`src/rtl/muldiv_pkg.sv`:
```
// Shared constants and op-decode helpers for the iterative RV32M multiply/divide unit.
package muldiv_pkg;

  localparam int unsigned XLEN        = 32;
  localparam int unsigned CNT_W       = $clog2(XLEN) + 1;
  localparam int unsigned MULDIV_ITER = 32;

  localparam logic [6:0] FUNCT7_MULDIV = 7'b0000001;

  localparam logic [2:0] F3Mul    = 3'b000;
  localparam logic [2:0] F3Mulh   = 3'b001;
  localparam logic [2:0] F3Mulhsu = 3'b010;
  localparam logic [2:0] F3Mulhu  = 3'b011;
  localparam logic [2:0] F3Div    = 3'b100;
  localparam logic [2:0] F3Divu   = 3'b101;
  localparam logic [2:0] F3Rem    = 3'b110;
  localparam logic [2:0] F3Remu   = 3'b111;

  localparam logic [1:0] StIdle  = 2'd0;
  localparam logic [1:0] StCalc  = 2'd1;
  localparam logic [1:0] StFixup = 2'd2;
  localparam logic [1:0] StDone  = 2'd3;

  localparam logic [XLEN-1:0] XlenMinInt = {1'b1, {(XLEN-1){1'b0}}};

  function automatic logic op_a_signed(input logic [2:0] f3);
    return f3 inside {F3Mul, F3Mulh, F3Mulhsu, F3Div, F3Rem};
  endfunction

  function automatic logic op_b_signed(input logic [2:0] f3);
    return f3 inside {F3Mul, F3Mulh, F3Div, F3Rem};
  endfunction

endpackage

```
`src/rtl/muldiv_step.sv`:
```
// One radix-2 iteration: shift-add multiply step or restoring-divide step on {hi, lo}.
module muldiv_step
  import muldiv_pkg::*;
(
  input  logic            is_div_i,
  input  logic [XLEN-1:0] hi_i,
  input  logic [XLEN-1:0] lo_i,
  input  logic [XLEN-1:0] divisor_i,
  output logic [XLEN-1:0] hi_o,
  output logic [XLEN-1:0] lo_o
);

  logic [XLEN:0]   sum;
  logic [XLEN:0]   rem_sh;
  logic [XLEN-1:0] diff;

  always_comb begin
    sum    = {1'b0, hi_i} + {1'b0, divisor_i};
    rem_sh = {hi_i, lo_i[XLEN-1]};
    // Only used when rem_sh >= divisor, so the result always fits in XLEN bits.
    diff   = rem_sh[XLEN-1:0] - divisor_i;
    if (is_div_i) begin
      if (rem_sh >= {1'b0, divisor_i}) begin
        hi_o = diff;
        lo_o = {lo_i[XLEN-2:0], 1'b1};
      end else begin
        hi_o = rem_sh[XLEN-1:0];
        lo_o = {lo_i[XLEN-2:0], 1'b0};
      end
    end else if (lo_i[0]) begin
      {hi_o, lo_o} = {sum, lo_i[XLEN-1:1]};
    end else begin
      {hi_o, lo_o} = {1'b0, hi_i, lo_i[XLEN-1:1]};
    end
  end

endmodule

```
`src/rtl/muldiv_unit.sv`:
```
// Iterative RV32M unit: magnitudes are processed unsigned over 32 steps, then sign-fixed.
module muldiv_unit
  import muldiv_pkg::*;
(
  input  logic            clk_i,
  input  logic            rst_i,
  input  logic            start_i,
  input  logic [2:0]      funct3_i,
  input  logic [XLEN-1:0] rs1_data_i,
  input  logic [XLEN-1:0] rs2_data_i,
  output logic            stall_o,
  output logic            busy_o,
  output logic            done_o,
  output logic [XLEN-1:0] result_o
);

  logic [1:0]        state_q, state_d;
  logic [CNT_W-1:0]  cnt_q, cnt_d;
  logic [2:0]        f3_q, f3_d;
  logic              neg_q, neg_d;
  logic [XLEN-1:0]   hi_q, hi_d;
  logic [XLEN-1:0]   lo_q, lo_d;
  logic [XLEN-1:0]   div_q, div_d;
  logic [XLEN-1:0]   result_q, result_d;
  logic              busy_q, done_q;

  logic [XLEN-1:0]   step_hi, step_lo;
  logic              a_neg, b_neg, is_div, div_zero, div_ovf;
  logic [XLEN-1:0]   a_abs, b_abs;
  logic [2*XLEN-1:0] prod_fix;
  logic [XLEN-1:0]   div_word;

  muldiv_step u_step (
    .is_div_i  (f3_q[2]),
    .hi_i      (hi_q),
    .lo_i      (lo_q),
    .divisor_i (div_q),
    .hi_o      (step_hi),
    .lo_o      (step_lo)
  );

  always_comb begin
    a_neg    = op_a_signed(funct3_i) & rs1_data_i[XLEN-1];
    b_neg    = op_b_signed(funct3_i) & rs2_data_i[XLEN-1];
    a_abs    = a_neg ? -rs1_data_i : rs1_data_i;
    b_abs    = b_neg ? -rs2_data_i : rs2_data_i;
    is_div   = funct3_i[2];
    div_zero = is_div && (rs2_data_i == '0);
    div_ovf  = ((funct3_i == F3Div) || (funct3_i == F3Rem)) &&
               (rs1_data_i == XlenMinInt) && (rs2_data_i == '1);
  end

  always_comb begin
    state_d  = state_q;
    cnt_d    = cnt_q;
    f3_d     = f3_q;
    neg_d    = neg_q;
    hi_d     = hi_q;
    lo_d     = lo_q;
    div_d    = div_q;
    result_d = result_q;
    prod_fix = neg_q ? -{hi_q, lo_q} : {hi_q, lo_q};
    div_word = f3_q[1] ? hi_q : lo_q;
    if (neg_q) div_word = -div_word;

    case (state_q)
      StIdle: begin
        if (start_i) begin
          f3_d  = funct3_i;
          // Remainder takes the dividend's sign; everything else takes sA^sB.
          neg_d = (is_div && funct3_i[1]) ? a_neg : (a_neg ^ b_neg);
          cnt_d = '0;
          hi_d  = '0;
          lo_d  = is_div ? a_abs : b_abs;
          div_d = is_div ? b_abs : a_abs;
          if (div_zero) begin
            state_d  = StDone;
            result_d = funct3_i[1] ? rs1_data_i : '1;
          end else if (div_ovf) begin
            state_d  = StDone;
            result_d = funct3_i[1] ? '0 : rs1_data_i;
          end else begin
            state_d = StCalc;
          end
        end
      end
      StCalc: begin
        hi_d = step_hi;
        lo_d = step_lo;
        if (cnt_q == CNT_W'(MULDIV_ITER - 1)) begin
          cnt_d   = '0;
          state_d = StFixup;
        end else begin
          cnt_d = cnt_q + 1'b1;
        end
      end
      StFixup: begin
        state_d = StDone;
        if (f3_q[2])             result_d = div_word;
        else if (f3_q == F3Mul)  result_d = prod_fix[XLEN-1:0];
        else                     result_d = prod_fix[2*XLEN-1:XLEN];
      end
      StDone:  state_d = StIdle;
      default: state_d = StIdle;
    endcase
  end

  always_ff @(posedge clk_i) begin
    if (rst_i) begin
      state_q  <= StIdle;
      cnt_q    <= '0;
      f3_q     <= '0;
      neg_q    <= 1'b0;
      hi_q     <= '0;
      lo_q     <= '0;
      div_q    <= '0;
      result_q <= '0;
      busy_q   <= 1'b0;
      done_q   <= 1'b0;
    end else begin
      state_q  <= state_d;
      cnt_q    <= cnt_d;
      f3_q     <= f3_d;
      neg_q    <= neg_d;
      hi_q     <= hi_d;
      lo_q     <= lo_d;
      div_q    <= div_d;
      result_q <= result_d;
      busy_q   <= (state_d == StCalc) || (state_d == StFixup);
      done_q   <= (state_d == StDone);
    end
  end

  assign stall_o  = start_i & ~done_q;
  assign busy_o   = busy_q;
  assign done_o   = done_q;
  assign result_o = result_q;

endmodule

```
`config.mk`:
```
export PLATFORM = asap7
export DESIGN_NAME = muldiv_unit
export DESIGN_NICKNAME = d
export VERILOG_FILES = /design/src/rtl/muldiv_pkg.sv /design/src/rtl/muldiv_step.sv /design/src/rtl/muldiv_unit.sv
export SDC_FILE = /design/constraint.sdc
export NUM_CORES = 1
export LEC_CHECK = 0
export BUFFER_PORTS_ARGS = -buffer_cell BUFx2_ASAP7_75t_R
export CORE_MARGIN = 1
export CORE_UTILIZATION = 50
export CORNER = BC
export CTS_BUF_LIST = BUFx4_ASAP7_75t_R BUFx8_ASAP7_75t_R
export DETAILED_ROUTE_END_ITERATION = 10
export PLACE_DENSITY = 0.83
export SLEW_MARGIN = 20
export SYNTH_ARGS = -nofsm -noshare
export SYNTH_HDL_FRONTEND = slang
export SYNTH_HIERARCHICAL = 1
export SYNTH_MINIMUM_KEEP_SIZE = 0
export SYNTH_SLANG_ARGS = --single-unit
```
`constraint.sdc`:
```
# times in ps, capacitances in fF
create_clock -name clk_i -period 365 [get_ports clk_i]
set_clock_uncertainty 15 [all_clocks]
set_input_delay 91.25 -clock clk_i [delete_from_list [all_inputs] [get_ports clk_i]]
set_output_delay 91.25 -clock clk_i [all_outputs]
set_load 2 [all_outputs]
```
Yosys cells after proc, flatten, opt, wreduce, memory -nomap -nowiden
Index checks and enable logic that the tools add are counted.

Register bits after elaboration: 142. Output and inout bits: 35. Word-level logic and storage cells: 89.

Add/sub/neg operators: 7. Order comparisons: 1. Equal/unequal tests: 15. Muxes and demuxes: 34. Bitwise gates (word level): 5. Reductions and logical operators: 17.

Operators with widths (count): 32-bit 2-to-1 mux (20); 32-bit case mux with 2 select lines (3); 32-bit negator (3); 32-bit equality test, second input constant (2); 64-bit 2-to-1 mux (1); 64-bit negator (1); 32-bit by 32-bit adder with 33-bit output (1); 33-bit by 32-bit greater-or-equal comparator with 1-bit output (1); 32-bit zero test (1); 32-bit subtractor (1); 6-bit 2-to-1 mux (2); 6-bit case mux with 2 select lines (1); 2-bit equality test, second input constant (4); 2-bit 2-to-1 mux (4); 2-bit case mux with 4 select lines (1); 6-bit by 1-bit adder with 6-bit output, second input constant (1); 3-bit equality test, second input constant (2); 6-bit by 5-bit equality test with 1-bit output, second input constant (1); 3-bit zero test (2); 5-bit nonzero test (1); 2-bit by 1-bit equality test with 1-bit output, second input constant (2); 1-bit logical AND (4); 2-bit AND reduction (2); 2-bit nonzero test (2); 12 further kinds (16).

Longest topological paths before layout
Gate-level depths: netlist of run 1.

Depth after elaboration: 10. Depth in mapped cells: 16. Mapped depth without buffers: 14.

Hierarchy
The synthesis of run 1 kept the hierarchy.

Modules (own cells, without submodules): muldiv_unit (times used 1, cells each 1676, area each 192.427 um^2, sequential area each 41.407 um^2); muldiv_step (times used 1, cells each 1065, area each 115.197 um^2, sequential area each 0.000 um^2).

Worst setup path after synthesis of run 1
No wires, ideal clock.

Path type: reg-to-reg. From: register hi_q[1]. To: register hi_q[30]. Setup time: 15.0 ps. Data arrival time: 350.4 ps. Data required time: 335.0 ps. Slack: -15.5 ps. Cell stages (with the launch flop): 16. Buffers on the path: 3. Period minus slack after synthesis: 380.5 ps. Cell sequence: DFFHQNx1 > INVx1 > BUFx3 > AO222x2 > AND5x1 > OA211x2 > BUFx3 > OA211x2 > BUFx3 > OR4x1 > NAND2x1 > OA21x2 > AND3x1 > OA211x2 > AO32x1 > AND2x2.

Cells in the longest elaborated chain, start to end: 4.

RTL lines: from (decl) (RTL line muldiv_unit.sv:21) `logic [XLEN-1:0] hi_q, hi_d;`; from (signal assigned) (RTL line muldiv_unit.sv:125) `hi_q <= hi_d;`; 32-bit by 32-bit adder with 33-bit output (tied with other cells) (RTL line muldiv_step.sv:18) `sum = {1'b0, hi_i} + {1'b0, divisor_i};`; 32-bit 2-to-1 mux, on equally long branches (RTL line muldiv_step.sv:30, muldiv_step.sv:23); 32-bit 2-to-1 mux (*) (RTL line muldiv_step.sv:22) `if (is_div_i) begin`; net step_hi[30] (RTL line muldiv_unit.sv:27) `logic [XLEN-1:0] step_hi, step_lo;`; 32-bit case mux with 2 select lines (*) (RTL line muldiv_unit.sv:66) `case (state_q)`.

Mark *: on every way through the listed nets, which the timed path passes. The rest lies on a longest branch. A chain may end at the register's enable or synchronous reset.

Worst setup path after layout of run 1
From: register hi_q[2]. To: register hi_q[20].

Same word-level chain as after synthesis.

==> impl_metrics.env, run 1 <==
export IMPL_status="finished, final reports clean"
export IMPL_synth_most_common_cell="AND2x2"
export IMPL_slew_viol_final=0
export IMPL_critPathLaunch="hi_q[2]"
export IMPL_crit_fanout=10
export IMPL_postRouteAntennaNets=0
export IMPL_yosys_top_cells_area="DFFHQNx1, XNOR2x2, AND2x2"
export IMPL_drt_iter0_markers=935
export IMPL_crit_path_max_incr_delay_ps=44
export IMPL_diodes=0
export IMPL_wl_m2_mm=2.66
export IMPL_ys_ff_latch=142
export IMPL_endpoint_kind="flip-flop"
export IMPL_die_x_um=26.8
export IMPL_drive_gt1_share_pct=47.3
export IMPL_vias=28456
export IMPL_p_leak_nw=246
export IMPL_synth_area_per_cell_um2=0.112
export IMPL_wl_per_cell_um=3.14
export IMPL_ir_worst_vdd_mv=4.01
export IMPL_rr_startpoint="hi_q[2]"
export IMPL_maxCapViolCount=0
export IMPL_required_ps=398
export IMPL_areaGrowthSynthToFinish_pct=5.39
export IMPL_post_route_drc_count=0
export IMPL_syn_area_um2=308
export IMPL_avgViaCountPerCell=9.45
export IMPL_power_per_cell_area_nw_per_um2=8710
export IMPL_io_buffer_count=104
export IMPL_grt_max_degree=104
export IMPL_dr_wl_m3_mm=4.48
export IMPL_dieHeight_um=26.8
export IMPL_hold_start="result_o[13]"
export IMPL_totalWireLength_mm=9.46
export IMPL_crit_type="flip-flop to flip-flop"
export IMPL_htreeDepth=4
export IMPL_synth_top_area_share_pct=13.5
export IMPL_hpwl_mm=7.50
export IMPL_crit_chain="INVx2, AO211x2, AND5x1, OA211x2, AOI221x1, OR3x1, BUFx3, AND3x1, OA21x2, XNOR2x2, AOI221x1, AO32x1, AND2x2"
export IMPL_cts_sinks=142
export IMPL_synth_fa_ha_area_share_pct=3.29
export IMPL_grt_usage_pct=15.0
export IMPL_ys_seq_area_share_pct=13.5
export IMPL_synthCells=2741
export IMPL_yosysWarnings=33
export IMPL_synth_simple_gate_area_share_pct=28.6
export IMPL_critical_path_arrival_ps=396
export IMPL_synthArstFlopShare_pct=0
export IMPL_dr_pass1_iters=5
export IMPL_slew_headroom_pct=44.5
export IMPL_path_buf_inv=2
export IMPL_cpMostUsedCell="AOI221x1"
export IMPL_synth_xor_area_share_pct=13.5
export IMPL_overflow=0
export IMPL_path_clk_slew_ps=15
export IMPL_synth_nets=2813
export IMPL_synthTopCellsByCount="AND2x2, AO21x1, INVx1, BUFx2, XNOR2x2"
export IMPL_globalplace_congestion=0.682
export IMPL_final_core_util_pct=53.4
export IMPL_grt_setup_unrepaired="true"
export IMPL_synth_compound_area_share_pct=32.0
export IMPL_worst_slew_pin_slew_ps=178
export IMPL_setup_viol=0
export IMPL_row_count=91
export IMPL_hold_class="flip-flop to flip-flop"
export IMPL_start_util_pct=50.6
export IMPL_synth_top_area_cell="DFFHQNx1"
export IMPL_clock_latency_ps=52
export IMPL_hold_violations=0
export IMPL_fin_crit_ps=363
export IMPL_boundaryPins=105
export IMPL_cts_buffers=17
export IMPL_synthFlopType="DFFHQNx1"
export IMPL_critical_path_top_delay_family="compound AO/OA/AOI/OAI gates"
export IMPL_die_area_um2=718
export IMPL_fmax_ghz=2.75
export IMPL_clockBufferDepth=2
export IMPL_power_mw=2.83
export IMPL_synth_cell_types=50
export IMPL_cts_root_buf="BUFx8"
export IMPL_grt_pass1_vias=24613
export IMPL_finalCritPeriodShare_pct=99.5
export IMPL_synth_comb_area_leader="compound AO/OA/AOI/OAI gates"
export IMPL_dr_wl_m4_mm=1.83
export IMPL_start_kind="flip-flop"
export IMPL_cpMaxStageDelayCell="DFFHQNx2"
export IMPL_core_region_area_um2=608
export IMPL_nets=2888
export IMPL_cts_tree="done"
export IMPL_grt_pass1_wl_mm=13.7
-- cell usage in the layout (no fill, tap or decap), drive strengths merged, types with 2 or more instances in the layout --
cell and instances:
XNOR2 193, AO211 11, OA22 12, OR4 26
AOI211 30, OR5 8, NAND3 6, NAND2 112
NOR3 2, OA211 91, DFFHQN 142, AOI221 17
OR2 63, OR3 101, AOI22 4, OA21 145
AND5 33, AOI21 36, OA31 7, AO31 21
AND4 100, INV 241, AND2 314, FA 2
BUF 302, AO22 8, AO221 42, MAJ 74
OAI22 6, AND3 125, AO21 278, OAI21 45
AO222 2, NOR2 74, XOR2 65, OA222 4
AO32 84
-- power by group --
group	leakage (nW)	internal (mW)	total, mW	switching (mW)
combinational	219	0.811	1.62	0.811
sequential	23.3	0.633	0.679	0.0460
clock	3.69	0.256	0.524	0.268
-- area by class of cell --
class / count / area (um^2)
Tap cell: 182 / 5.31
Clock inverter: 12 / 1.27
Fill cell: 2901 / 283
Sequential cell: 142 / 41.5
Multi-Input combinational cell: 2143 / 238
Clock buffer: 20 / 3.35
Inverter: 230 / 10.2
Timing Repair Buffer: 282 / 24.5
-- sequential cells by signal (all words and copies together) (netlist names) --
| name | cells |
|---|---|
| f3_q | 3 |
| div_q | 32 |
| hi_q | 32 |
| state_q | 2 |
| busy_o | 1 |
| cnt_q | 6 |
| done_o | 1 |
| neg_q | 1 |
| result_o | 32 |
| lo_q | 32 |
-- kinds of logic (layout without fill, tap and decap cells) --
kind of cell    after synthesis  count (layout)
buf+inv                     456             544
flops                       142             142
xor+xnor                    258             258
simple gates                964             964
fa+ha+maj                    76              76
compound gates              845             845
-- stage by stage --
| step | hold WS (ps) | cells | setup WS (ps) | TNS (ps) | instance area [um^2] |
|---|---|---|---|---|---|
| floorplan | 19.0 | 2741 | -4.93 | -11.1 | 308 |
| global placement | 20.1 | 2977 | 7.40 | 0 | 319 |
| detailed placement | 20.2 | 2977 | 1.50 | 0 | 319 |
| CTS | 20.5 | 3009 | 2.54 | 0 | 324 |
| global route | 21.6 | 3011 | -1.84 | -1.84 | 324 |
| finish | 20.7 | 3011 | 1.95 | 0 | 324 |
-- metal layers --
metal	GRT usage (%)	part of all wire (%)	vias to the layer above
M1	-	-	9950
M6	0	0.14	2
M5	4.82	5.0	20
M2	32.3	28	14697
M3	29.7	47	3335
M7	0.123	0.085	-
M4	6.27	19	452
-- path summary, 6_finish.rpt --
kind             endpoint  slack (ps)  cells after the start
max              hi_q[20]           2                     13
min          result_o[13]          21                      1
max reg2reg      hi_q[20]           2                     13
min reg2reg  result_o[13]          21                      1
-- repair_timing --
item | 4_1_cts | 5_1_grt
hold buffers | 0 | 0
setup buffers | 0 | 2
gates resized for setup | 0 | 5
endpoints found under the setup margin | 0 | 16
Note: power is estimated with default switching activity, not from simulation.
==> inputs of run 2 (changes only) <==
--- a/config.mk
+++ b/config.mk
@@ -12,6 +12,7 @@
 export CTS_BUF_LIST = BUFx4_ASAP7_75t_R BUFx8_ASAP7_75t_R
 export DETAILED_ROUTE_END_ITERATION = 10
 export PLACE_DENSITY = 0.83
+export SETUP_SLACK_MARGIN = 50.0
 export SLEW_MARGIN = 20
 export SYNTH_ARGS = -nofsm -noshare
 export SYNTH_HDL_FRONTEND = slang
==> impl_metrics.env, run 2 (same netlist as run 1, synthesis figures left out) <==
export IMPL_crit_chain="INVx3, AND2x4, FAx1, INVx1, OA211x2, OA211x2, BUFx3, OAI21x1, AO21x2, AND3x1, OA21x2, XNOR2x2, AO211x2, AO32x1, AND2x2"
export IMPL_grt_setup_unrepaired="true"
export IMPL_grt_pass1_vias=25209
export IMPL_vias=29290
export IMPL_rr_startpoint="hi_q[0]"
export IMPL_post_route_drc_count=0
export IMPL_cts_sinks=142
export IMPL_dp_slack_ps=0.518
export IMPL_dr_wl_m3_mm=4.65
export IMPL_io_buffer_count=104
export IMPL_htreeDepth=4
export IMPL_slew_headroom_pct=37.1
export IMPL_core_region_area_um2=608
export IMPL_crit_path_max_incr_delay_ps=46
export IMPL_r2r_end="hi_q[23]"
export IMPL_final_core_util_pct=55.3
export IMPL_areaGrowthSynthToFinish_pct=9.29
export IMPL_wl_per_cell_um=3.19
export IMPL_diodes=0
export IMPL_setup_viol=0
export IMPL_fmax_ghz=2.83
export IMPL_path_clk_slew_ps=14
export IMPL_cpMostUsedCell="OA211x2"
export IMPL_final_cell_mix="AND2x2, AO21x1, BUFx3"
export IMPL_reg2regPathDepth=15
export IMPL_hold_violations=0
export IMPL_slew_viol_final=0
export IMPL_dr_wl_m4_mm=1.90
export IMPL_finalCritPeriodShare_pct=96.8
export IMPL_grt_max_degree=67
export IMPL_critical_path_arrival_ps=380
export IMPL_hold_class="flip-flop to flip-flop"
export IMPL_dr_pass1_iters=5
export IMPL_row_count=91
export IMPL_postRouteAntennaNets=0
export IMPL_maxCapViolCount=0
export IMPL_grt_usage_pct=15.7
export IMPL_required_ps=392
export IMPL_fillers=2771
export IMPL_power_per_cell_area_nw_per_um2=8740
export IMPL_hpwl_mm=7.51
export IMPL_multi_input_area_um2=239
export IMPL_seqCellArea_um2=41.6
export IMPL_r2r_setup_slack_ps=12
export IMPL_fin_crit_ps=353
export IMPL_ir_worst_vdd_mv=5.06
export IMPL_drt_iter0_markers=920
export IMPL_avgViaCountPerCell=9.44
export IMPL_overflow=0
export IMPL_dieHeight_um=26.8
export IMPL_totalWireLength_mm=9.90
export IMPL_final_common_cell="AND2x2"
export IMPL_setup_ws_ps=11.9
export IMPL_cts_root_buf="BUFx8"
export IMPL_start_kind="flip-flop"
export IMPL_hold_start="result_o[13]"
export IMPL_setup_tns_ps=0
export IMPL_grt_pass1_wl_mm=14.3
export IMPL_wl_m2_mm=2.78
export IMPL_worst_slew_pin_slew_ps=201
export IMPL_crit_fanout=6
export IMPL_power_mw=2.94
export IMPL_cts_tree="done"
export IMPL_endpoint_kind="flip-flop"
export IMPL_clock_latency_ps=52
export IMPL_status="finished, final reports clean"
export IMPL_cts_buffers=17
export IMPL_die_area_um2=718
export IMPL_min_to="result_o[13]"
export IMPL_globalplace_congestion=0.670
export IMPL_hold_depth=1
export IMPL_die_x_um=26.8
export IMPL_nets=2981
export IMPL_clockBufferDepth=2
export IMPL_p_leak_nw=261
export IMPL_holdWs_ps=20.7
export IMPL_crit_type="flip-flop to flip-flop"
export IMPL_drive_gt1_share_pct=51.5
export IMPL_start_util_pct=50.6
export IMPL_cpMaxStageDelayCell="DFFHQNx2"
export IMPL_boundaryPins=105
[run 2: cell count changes in the layout (fill, tap and decap cells not counted), moves of 4 or more]
cell / previous run / this run
AND2x4: 1 / 8
INVx1: 220 / 173
BUFx6f: 23 / 46
AND4x1: 99 / 94
DFFHQNx2: 4 / 11
AND4x2: 1 / 6
DFFHQNx1: 138 / 131
BUFx3: 155 / 219
AND2x2: 313 / 306
INVx2: 10 / 52
AO21x2: 1 / 5
AO21x1: 277 / 273
[run 2: worst max-delay path: cells and delay by family, from the launching register on]
family | cells | cell delay (ps)
AO/OA/AOI/OAI | 7 | 142
flip-flops | 1 | 46
adder cells (fa/ha/maj) | 1 | 20
AND/OR/NAND/NOR | 3 | 50
buffers and inverters | 3 | 45
XOR/XNOR | 1 | 21
[run 2: routing by layer]
layer | track usage [%] | share of wire (%) | vias up
M7 | 0.231 | 0.16 | -
M6 | 0.0257 | 0.030 | 4
M5 | 5.64 | 5.6 | 8
M4 | 6.12 | 19 | 458
M3 | 30.6 | 47 | 3449
M2 | 34.1 | 28 | 15235
M1 | - | - | 10136
[run 2: area by class of cell]
cell class / instances / area share, %
sequential: 142 / 12.4
timing repair buffer: 374 / 10.2
timing repair inverter: 1 / 0.0130
tap: 182 / 1.58
multi-input combinational: 2143 / 71.2
clock inverter: 12 / 0.325
clock buffer: 20 / 0.997
inverter: 230 / 3.29
[run 2: worst max path at each step]
stage               slack (ps)  cells past startpoint      from       end
floorplan                   -5                     16   hi_q[2]  hi_q[23]
global placement             4                     12  div_q[1]  hi_q[28]
detailed placement         0.5                     12  div_q[1]  hi_q[28]
CTS                         20                     15   hi_q[0]  hi_q[23]
global route                 7                     15  div_q[0]  hi_q[23]
finish                      12                     15   hi_q[0]  hi_q[23]
[run 2: per-stage QoR]
stage | cell area (um^2) | cells
final | 336 | 3104
after global routing | 336 | 3104
after CTS | 334 | 3084
after detailed placement | 320 | 2977
after global placement | 320 | 2977
after floorplan | 309 | 2741
[run 2: report_power, final]
part           switching, mW  internal, mW  leakage (nW)  total (mW)
Clock                  0.272         0.257          3.72       0.528
Combinational          0.844         0.881           234        1.73
Sequential            0.0493         0.634          23.6       0.683
[run 2: timing repair]
item / in CTS / in global routing
setup endpoints to repair: 39 / 52
setup buffers: 71 / 20
cloned: 4 / 0
hold endpoints to repair: 0 / 0
pin swaps: 81 / 41
gates resized for setup: 100 / 20
hold buffers: 0 / 0
